===== config.mk =====
export PLATFORM = ihp-sg13g2
export DESIGN_NAME = forward_select_gen_flat
export DESIGN_NICKNAME = d
export VERILOG_FILES = /design/src/rtl/forward_select_gen_if.sv /design/src/rtl/forward_select_gen.sv /design/src/flat_wrapper.sv
export SDC_FILE = /design/constraint.sdc
export NUM_CORES = 1
export LEC_CHECK = 0
export BUFFER_PORTS_ARGS = -buffer_cell sg13g2_buf_4
export CAP_MARGIN = 20
export CORE_MARGIN = 20
export CORE_UTILIZATION = 51
export CTS_BUF_LIST = sg13g2_buf_2 sg13g2_buf_4 sg13g2_buf_8
export DETAILED_ROUTE_END_ITERATION = 10
export PLACE_DENSITY = 0.82
export SLEW_MARGIN = 25
export SYNTH_ARGS = -nofsm -noshare
export SYNTH_HDL_FRONTEND = slang
export SYNTH_SLANG_ARGS = --single-unit

===== constraint.sdc =====
create_clock -name Clk -period 0.9 [get_ports Clk]
set_input_delay 0.09 -clock Clk [delete_from_list [all_inputs] [get_ports Clk]]
set_output_delay 0.09 -clock Clk [all_outputs]
set_load 0.005 [all_outputs]

===== src/rtl/forward_select_gen_if.sv =====
// rtl/forward_select_gen_if.sv - ID-stage instruction fields in, EX operand selects and stall out.
interface forward_select_gen_if #(
   parameter int REG_ADDR_W = 5
);
   logic [REG_ADDR_W-1:0] ID_Rs;
   logic [REG_ADDR_W-1:0] ID_Rt;
   logic                  ID_UsesRs;
   logic                  ID_UsesRt;
   logic                  ID_RegWrite;
   logic                  ID_MemRead;
   logic [REG_ADDR_W-1:0] ID_WriteReg;
   logic                  Flush;
   logic [1:0]            ForwardA;
   logic [1:0]            ForwardB;
   logic                  Stall;

   modport master (
      output ID_Rs, ID_Rt, ID_UsesRs, ID_UsesRt, ID_RegWrite, ID_MemRead, ID_WriteReg, Flush,
      input  ForwardA, ForwardB, Stall
   );

   modport slave (
      input  ID_Rs, ID_Rt, ID_UsesRs, ID_UsesRt, ID_RegWrite, ID_MemRead, ID_WriteReg, Flush,
      output ForwardA, ForwardB, Stall
   );
endinterface


===== src/rtl/forward_select_gen.sv =====
// rtl/forward_select_gen.sv - forwarding selects and load-use stall from a shadow EX/MEM/WB pipeline.
module forward_select_gen #(
   parameter int REG_ADDR_W = 5,
   parameter int ZERO_REG   = 0
) (
   input logic                   Clk,
   input logic                   Reset,
   forward_select_gen_if.slave   bus
);
   localparam logic [REG_ADDR_W-1:0] zero_reg = REG_ADDR_W'(ZERO_REG);

   localparam logic [1:0] sel_regfile = 2'b00;
   localparam logic [1:0] sel_wb      = 2'b01;
   localparam logic [1:0] sel_mem     = 2'b10;

   typedef struct packed {
      logic                  valid;
      logic [REG_ADDR_W-1:0] rs;
      logic [REG_ADDR_W-1:0] rt;
      logic                  uses_rs;
      logic                  uses_rt;
      logic                  reg_write;
      logic                  mem_read;
      logic [REG_ADDR_W-1:0] write_reg;
   } slot_t;

   slot_t id_slot;
   slot_t ex_slot;
   slot_t mem_slot;
   slot_t wb_slot;

   logic       ex_is_load;
   logic       stall;
   logic [1:0] fwd_a;
   logic [1:0] fwd_b;

   // A slot can only feed an operand if it really writes a non-zero register.
   function automatic logic writes_reg(input slot_t s, input logic [REG_ADDR_W-1:0] r);
      return s.valid && s.reg_write && (s.write_reg != zero_reg) && (s.write_reg == r);
   endfunction

   function automatic logic [1:0] select_for(input slot_t ex, input slot_t mem, input slot_t wb,
                                             input logic uses, input logic [REG_ADDR_W-1:0] r);
      if (!ex.valid || !uses) begin
         return sel_regfile;
      end else if (writes_reg(mem, r)) begin
         return sel_mem;
      end else if (writes_reg(wb, r)) begin
         return sel_wb;
      end
      return sel_regfile;
   endfunction

   always_comb begin
      id_slot           = '0;
      id_slot.valid     = 1'b1;
      id_slot.rs        = bus.ID_Rs;
      id_slot.rt        = bus.ID_Rt;
      id_slot.uses_rs   = bus.ID_UsesRs;
      id_slot.uses_rt   = bus.ID_UsesRt;
      id_slot.reg_write = bus.ID_RegWrite;
      id_slot.mem_read  = bus.ID_MemRead;
      id_slot.write_reg = bus.ID_WriteReg;
   end

   always_comb begin
      fwd_a = select_for(ex_slot, mem_slot, wb_slot, ex_slot.uses_rs, ex_slot.rs);
      fwd_b = select_for(ex_slot, mem_slot, wb_slot, ex_slot.uses_rt, ex_slot.rt);
   end

   // Only a load still in EX is too late to forward from; one bubble moves it to MEM.
   always_comb begin
      ex_is_load = ex_slot.valid && ex_slot.mem_read && ex_slot.reg_write &&
                   (ex_slot.write_reg != zero_reg);
      stall      = ex_is_load &&
                   ((bus.ID_UsesRs && (bus.ID_Rs == ex_slot.write_reg)) ||
                    (bus.ID_UsesRt && (bus.ID_Rt == ex_slot.write_reg)));
   end

   always_ff @(posedge Clk) begin
      if (Reset) begin
         ex_slot  <= '0;
         mem_slot <= '0;
         wb_slot  <= '0;
      end else begin
         wb_slot  <= mem_slot;
         mem_slot <= ex_slot;
         if (stall || bus.Flush) begin
            ex_slot <= '0;
         end else begin
            ex_slot <= id_slot;
         end
      end
   end

   assign bus.ForwardA = fwd_a;
   assign bus.ForwardB = fwd_b;
   assign bus.Stall    = stall;

   logic unused_slot_bits;
   assign unused_slot_bits = ^{mem_slot.rs, mem_slot.rt, mem_slot.uses_rs, mem_slot.uses_rt,
                               mem_slot.mem_read, wb_slot.rs, wb_slot.rt, wb_slot.uses_rs,
                               wb_slot.uses_rt, wb_slot.mem_read};
endmodule


===== src/flat_wrapper.sv =====
// flat-port wrapper written by rule: the top's interface ports become plain ports
module forward_select_gen_flat 
#(
   parameter int REG_ADDR_W = 5,
   parameter int ZERO_REG   = 0
)
  (Clk, Reset, bus_ID_Rs, bus_ID_Rt, bus_ID_UsesRs, bus_ID_UsesRt, bus_ID_RegWrite, bus_ID_MemRead, bus_ID_WriteReg, bus_Flush, bus_ForwardA, bus_ForwardB, bus_Stall);
  forward_select_gen_if #(.REG_ADDR_W(REG_ADDR_W)) bus_i ();
  input logic Clk;
  input logic Reset;
  input wire logic [$bits(bus_i.ID_Rs)-1:0] bus_ID_Rs;
  input wire logic [$bits(bus_i.ID_Rt)-1:0] bus_ID_Rt;
  input wire logic [$bits(bus_i.ID_UsesRs)-1:0] bus_ID_UsesRs;
  input wire logic [$bits(bus_i.ID_UsesRt)-1:0] bus_ID_UsesRt;
  input wire logic [$bits(bus_i.ID_RegWrite)-1:0] bus_ID_RegWrite;
  input wire logic [$bits(bus_i.ID_MemRead)-1:0] bus_ID_MemRead;
  input wire logic [$bits(bus_i.ID_WriteReg)-1:0] bus_ID_WriteReg;
  input wire logic [$bits(bus_i.Flush)-1:0] bus_Flush;
  output wire logic [$bits(bus_i.ForwardA)-1:0] bus_ForwardA;
  output wire logic [$bits(bus_i.ForwardB)-1:0] bus_ForwardB;
  output wire logic [$bits(bus_i.Stall)-1:0] bus_Stall;
  assign bus_i.ID_Rs = bus_ID_Rs;
  assign bus_i.ID_Rt = bus_ID_Rt;
  assign bus_i.ID_UsesRs = bus_ID_UsesRs;
  assign bus_i.ID_UsesRt = bus_ID_UsesRt;
  assign bus_i.ID_RegWrite = bus_ID_RegWrite;
  assign bus_i.ID_MemRead = bus_ID_MemRead;
  assign bus_i.ID_WriteReg = bus_ID_WriteReg;
  assign bus_i.Flush = bus_Flush;
  assign bus_ForwardA = bus_i.ForwardA;
  assign bus_ForwardB = bus_i.ForwardB;
  assign bus_Stall = bus_i.Stall;
  forward_select_gen #(.REG_ADDR_W(REG_ADDR_W), .ZERO_REG(ZERO_REG)) u_core (.Clk(Clk), .Reset(Reset), .bus(bus_i));
endmodule

==> results of run 1 <==
layout make-up:
type / instances / area share [%]
multi-input combinational: 92 / 28.9
clock inverter: 6 / 0.820
clock buffer: 9 / 3.28
sequential: 34 / 42.3
tie: 34 / 6.20
timing repair buffer: 57 / 15.7
inverter: 20 / 2.78
cell families (layout without fill, tap and decap cells):
logic type	after synthesis	count (layout)
AOI/OAI and AO/OA	2	2
and+or+nand+nor	60	60
other	1	34
DFF	34	34
buffers and inverters	23	92
xor gates and xnor gates	30	30
worst max-delay path, delay by kind of cell (launching register included):
family                 cells  cell delay (ns)
buffers and inverters      1             0.09
DFF                        1             0.21
and+or+nand+nor            5             0.59
cell usage in the layout, fill, tap and decap left out, drive strengths merged:
| master | count |
|---|---|
| nor2 | 23 |
| nor3 | 2 |
| nor2b | 14 |
| inv | 26 |
| o21ai | 1 |
| dfrbpq | 34 |
| xor2 | 22 |
| nor4 | 9 |
| nand2b | 3 |
| and3 | 2 |
| buf | 66 |
| tiehi | 34 |
| a22oi | 1 |
| nand4 | 3 |
| xnor2 | 8 |
| nand3 | 4 |
registers in the layout, indices dropped and copies added (netlist names):
signal,flops
u_core.ex_slot,20
u_core.wb_slot,7
u_core.mem_slot,7
power breakdown:
part           switching, mW  total (mW)  internal (mW)
clock                  0.349       0.735          0.386
combinational          0.116       0.241          0.125
sequential            0.0248        2.13           2.10
total                  0.490        3.10           2.61
how the worst max path moves through the flow:
stage,startpoint,to,slack [ns],cells after the start
detailed placement,u_core.ex_slot[2]$_SDFF_PP0_,u_core.ex_slot[7]$_SDFF_PP0_,-0.22,7
floorplan,u_core.ex_slot[2]$_SDFF_PP0_,u_core.ex_slot[0]$_SDFF_PP0_,-0.04,6
finish,u_core.mem_slot[1]$_SDFF_PP0_,bus_ForwardA[1],-0.29,6
global placement,u_core.ex_slot[2]$_SDFF_PP0_,u_core.ex_slot[7]$_SDFF_PP0_,-0.15,7
CTS,u_core.mem_slot[1]$_SDFF_PP0_,bus_ForwardA[1],-0.30,6
global route,u_core.mem_slot[1]$_SDFF_PP0_,bus_ForwardA[1],-0.37,6
layer usage:
| metal | vias up | global-route usage [%] | part of all wire (%) |
|---|---|---|---|
| Metal4 | 0 | 0 | 1.2 |
| Metal1 | 662 | - | - |
| Metal3 | 20 | 8.12 | 36 |
| Metal2 | 516 | 17.3 | 62 |
| Metal5 | - | 0 | 0 |
stage by stage:
stage | instance area, µm² | TNS (ns)
2_1_floorplan | 3070 | -0.824
3_3_place_gp | 3630 | -2.84
3_5_place_dp | 3630 | -4.44
4_1_cts | 3960 | -6.29
5_1_grt | 3980 | -8.35
6_report | 3980 | -6.39
what timing repair did:
| item | in CTS | in global routing |
|---|---|---|
| resized for setup | 33 | 5 |
| pin swaps | 9 | 13 |
| endpoints found under the setup margin | 25 | 25 |
| setup buffers | 2 | 1 |
| hold endpoints to repair | 0 | 0 |
==> out/qor.txt, run 1 <==
Status -> complete, but fails checks
Detailed-route via count -> 1198
Largest net degree at the start of global routing -> 9
DRT iter0 DRCs -> 45
Die width -> 114 µm
Die footprint -> 0.0131 mm²
Area delta synth->final -> 41.2%
Hold_ws -> 0.0318 ns
Critical path, cell by cell -> nor4_2 -> nand2b_1 -> nand3_1 -> nor4_2 -> and3_1 -> buf_4
First-pass GRT wire length -> 8.37 mm
FF+latch area -> 0.00169 mm²
IO Count -> 27
Count leader, synth -> dfrbpq_1
PD cells -> 780 mW/mm²
Multi-input logic area -> 0.00115 mm²
Static leakage -> 92.1 nW
GR Overflow Total -> 0
Metal4 wire length -> 63 µm
Yosys top cell area share -> 59.1%
Setup violators final -> 25
Tapcells -> 0
Core area -> 0.00503 mm²
Yosys warns -> 1
Critical path peak fanout -> 4
DRC viols -> 0
Xor/xnor share of the synthesized area -> 15.4%
Worst Hold Path EP -> u_core.ex_slot[5]$_SDFF_PP0_
Area of the mapped netlist -> 0.00282 mm²
Final WL -> 5.10 mm
Mux cell area share after synthesis -> 0%
Setup WS pre-CTS -> -0.217 ns
Metal2 WL -> 3.18 mm
Avg Synthesized Cell Area -> 18.8 µm²
Worst min-delay path class -> input pin to flip-flop
Post-Synthesis Cells -> 150
Clk slew on worst S/H paths -> 0.04 ns
Sink Count -> 34
FMAX -> 837 MHz
Failing checks -> negative setup slack
Critical Path End Type -> primary output
Clk_skew -> 0.00311 ns
WL/cell -> 20.2 µm
Max_cap viols -> 0
Cell type with the largest total area after synthesis -> dfrbpq_1
Antenna Diode Count -> 0
Tcrit/Tclk final -> 133%
Arrival time worst endpoint -> 1.10 ns
Post-DP HPWL -> 3.94 mm
CTS root buffer -> buf_4
Placed instance count -> 235
Reg2Reg Depth -> 6
All-Layer GR Usage -> 6.06%
Ys flop type -> dfrbpq_1
FF-to-FF End -> u_core.ex_slot[0]$_SDFF_PP0_
Largest family of logic cells by synthesized area -> simple AND/OR/NAND/NOR gates
Worst-Margin Slew -> 0.228 ns
Hold Buf Count CTS -> 0
IO Port Bufs -> 26
CP Data Required Time -> 0.81 ns
Final Critical Period -> 1.19 ns
Worst setup margin -> -0.295 ns
Top cells by count, synth -> 34 x dfrbpq_1, 22 x nor2_1, 22 x xor2_1
Non-Filler Instances -> 252
Slew headroom -> 90.9%
Post-synthesis compound-gate area fraction -> 0.707%
Clk Latency, worst-skew pair -> 0.21 ns
Fill count -> 204
Final core utilization -> 79.1%
Pins over their slew limit -> 0
Slowest CP cell -> dfrbpq_2
Max clock buf depth -> 2
Clock H-tree levels -> 3
WL Metal3 -> 1.85 mm
Final hold viol count -> 0
Vias in the first global route -> 1296
Largest stage delay, worst path -> 0.21 ns
Worst hold path startpoint -> bus_ID_MemRead
NumNets Final -> 270
Post-synthesis register bit count -> 34
Synth cell types -> 19
Simple-Gate Fraction of Synth Area -> 19.4%
Internal reg-to-reg setup slack -> -0.27 ns
Register area share after synthesis -> 59.1%
Hold Crit Depth -> 3
Type of the worst setup path -> flip-flop to primary output
Initial core utilization -> 56.1%
Peak supply drop -> 3.34 mV
Total CTS buffers -> 9
Initial antenna violation count -> 0
Pre-Repair DR Iteration Count -> 4
Max-fanout violation count -> 0
Site row count -> 18
CP startpoint kind -> flip-flop
Antenna-violating nets left -> 0
Layout cell share with drive strength beyond 1 -> 31.3%
Largest cells by area after synthesis -> dfrbpq_1 59%, xor2_1 11%, nor2_1 5.7%
RSZ-0062 raised after global routing -> true
Launch point of the worst reg-to-reg path -> u_core.ex_slot[1]$_SDFF_PP0_
Vias per cell -> 4.75
Routability cong. -> 0.522
CTS tree -> done
Pwr Total -> 3.10 mW
Most used cell, CP -> nor4_2
Die H -> 114 µm
Note: power is estimated with default switching activity, not from simulation.
==> run 2, diff against run 1 <==
MAX_ROUTING_LAYER = Metal4   (was not set)
==> out/qor.txt, run 2 (same netlist as run 1, synthesis figures left out) <==
Die footprint -> 0.0131 mm² (unchanged)
Slew headroom -> 91.7% (+0.83 points)
Hold Buf Count CTS -> 0 (unchanged)
Crit path max-delay family -> simple AND/OR/NAND/NOR gates
Die width -> 114 µm (unchanged)
Setup violators final -> 25 (unchanged)
Core area -> 0.00503 mm² (unchanged)
Final Critical Period -> 1.19 ns (-0.00612 ns)
DRC viols -> 0 (unchanged)
Clk_skew -> 0.00307 ns (-0.0000403 ns)
Worst min-delay path class -> input pin to flip-flop
Vias per cell -> 4.75 (unchanged)
Antenna-violating nets left -> 0 (unchanged)
Final core utilization -> 79.1% (unchanged)
Critical path peak fanout -> 4 (unchanged)
Initial antenna violation count -> 0 (unchanged)
Status -> complete, but fails checks
Die H -> 114 µm (unchanged)
FMAX -> 841 MHz (+0.51%)
Pins over their slew limit -> 0 (unchanged)
IO Port Bufs -> 26 (unchanged)
CP startpoint kind -> flip-flop
CP bufs+invs -> 1 (unchanged)
RSZ-0062 raised after global routing -> true
Clk slew on worst S/H paths -> 0.04 ns (about the same)
Final WL -> 5.06 mm (-0.63%)
Final hold viol count -> 0 (unchanged)
Critical Path End Type -> primary output
Detailed-route via count -> 1198 (unchanged)
Pre-Repair DR Iteration Count -> 4 (unchanged)
Largest stage delay, worst path -> 0.21 ns (about the same)
Number of flip-flops in the largest register -> 20 (unchanged)
Combinational Power Share -> 7.7% (about the same)
Sink Count -> 34 (unchanged)
Critical path, cell by cell -> nor4_2 -> nand2b_1 -> nand3_1 -> nor4_2 -> and3_1 -> buf_4
Largest net degree at the start of global routing -> 9 (unchanged)
Worst setup margin -> -0.288 ns (+0.00612 ns)
Sum Neg Setup Slack -> -6.57 ns (-0.182 ns)
Worst-Margin Slew -> 0.207 ns (-0.0207 ns)
Peak supply drop -> 3.33 mV (about the same)
Commonest non-fill, non-tap cell in the layout -> buf_4
Setup WS pre-CTS -> -0.217 ns (unchanged)
CTS root buffer -> buf_4
CTS tree -> done
CP Data Required Time -> 0.81 ns (about the same)
Tcrit/Tclk final -> 132% (-0.68 points)
Antenna Diode Count -> 0 (unchanged)
Clk Latency, worst-skew pair -> 0.21 ns (about the same)
Slowest CP cell -> dfrbpq_2
Largest reg by FF count -> u_core.ex_slot
Tapcells -> 0 (unchanged)
Area delta synth->final -> 41.2% (unchanged)
Layout cell share with drive strength beyond 1 -> 31.3% (unchanged)
IO Count -> 27 (unchanged)
All-Layer GR Usage -> 8.44% (+2.4 points)
Arrival time worst endpoint -> 1.10 ns (about the same)
Pwr Total -> 3.10 mW (about the same)
Max_cap viols -> 0 (unchanged)
Sw frac -> 15.8% (about the same)
WL/cell -> 20.1 µm (-0.63%)
Most frequent cells in the layout -> 38 x buf_4, 34 x tiehi, 28 x buf_1, 25 x inv_1, 23 x dfrbpq_1
Vias in the first global route -> 1312 (+1.2%)
Regs by FF count -> u_core.ex_slot x20, u_core.mem_slot x7, u_core.wb_slot x7
Internal reg-to-reg setup slack -> -0.28 ns (about the same)
PD cells -> 780 mW/mm² (about the same)
Type of the worst setup path -> flip-flop to primary output
Initial core utilization -> 56.1% (unchanged)
Site row count -> 18 (unchanged)
Clock H-tree levels -> 3 (unchanged)
Post-DP HPWL -> 3.94 mm (unchanged)
Sequential group share of total power -> 68.5% (about the same)
Most used cell, CP -> nor4_2
P_int -> 2.61 mW (about the same)
Clock power frac -> 23.7% (about the same)
Failing checks -> negative setup slack
NumNets Final -> 270 (unchanged)
Static leakage -> 92.1 nW (unchanged)
First-pass GRT wire length -> 8.40 mm (+0.26%)
Total CTS buffers -> 9 (unchanged)
Hold_ws -> 0.0301 ns (-0.00169 ns)
NetSw -> 0.490 mW (about the same)
Routability cong. -> 0.646 (+24%)
DRT iter0 DRCs -> 51 (+13%)
GR Overflow Total -> 0 (unchanged)
Max clock buf depth -> 2 (unchanged)
Max-fanout violation count -> 0 (unchanged)
-- run 2: layout make-up --
cell class / instances / area [µm²]
flip-flops and latches: 34 / 1690
multi-input cells: 92 / 1150
fillers: 204 / 1050
repair buffers: 57 / 624
tie cells: 34 / 247
clock buffers: 9 / 131
inverters: 20 / 111
clock inverters: 6 / 32.7
-- run 2: repair_timing --
item | CTS | global route
setup buffers | 2 | 1
gates resized for setup | 33 | 5
endpoints found under the setup margin | 25 | 25
pin swaps | 9 | 13
gates cloned | 0 | 0
-- run 2: tightest hold or removal path: stages --
cell    delay, ns
buf_4        0.06
inv_1        0.04
nor2_2       0.03
-- run 2: routing by layer --
metal,up-vias,routed length (µm),track usage [%]
Metal5,-,0,-
Metal4,0,149,0
Metal3,29,1840,8.12
Metal2,506,3080,17.3
Metal1,663,-,-
-- run 2: worst paths after layout --
check / start / cells past startpoint / end
worst max-delay path: u_core.mem_slot[1]$_SDFF_PP0_ / 6 / bus_ForwardA[1]
worst max register to register: u_core.ex_slot[1]$_SDFF_PP0_ / 6 / u_core.ex_slot[0]$_SDFF_PP0_
worst min register to register: u_core.ex_slot[6]$_SDFF_PP0_ / 1 / u_core.mem_slot[6]$_SDFF_PP0_
worst min-delay path: bus_ID_WriteReg[2] / 3 / u_core.ex_slot[2]$_SDFF_PP0_
-- run 2: metrics by stage --
step                instances  instance area [µm²]
detailed placement        235                 3630
CTS                       251                 3960
global placement          235                 3630
global route              252                 3980
floorplan                 183                 3070
finish                    252                 3980
-- run 2: power by group through the flow --
stage	logic, mW	registers, mW	clock network, mW
6_report	0.240	2.13	0.736
5_1_grt	0.265	2.13	0.824
4_1_cts	0.231	2.13	0.751
3_5_place_dp	0.207	2.14	0
3_3_place_gp	0.199	2.14	0
2_1_floorplan	0.111	2.14	0
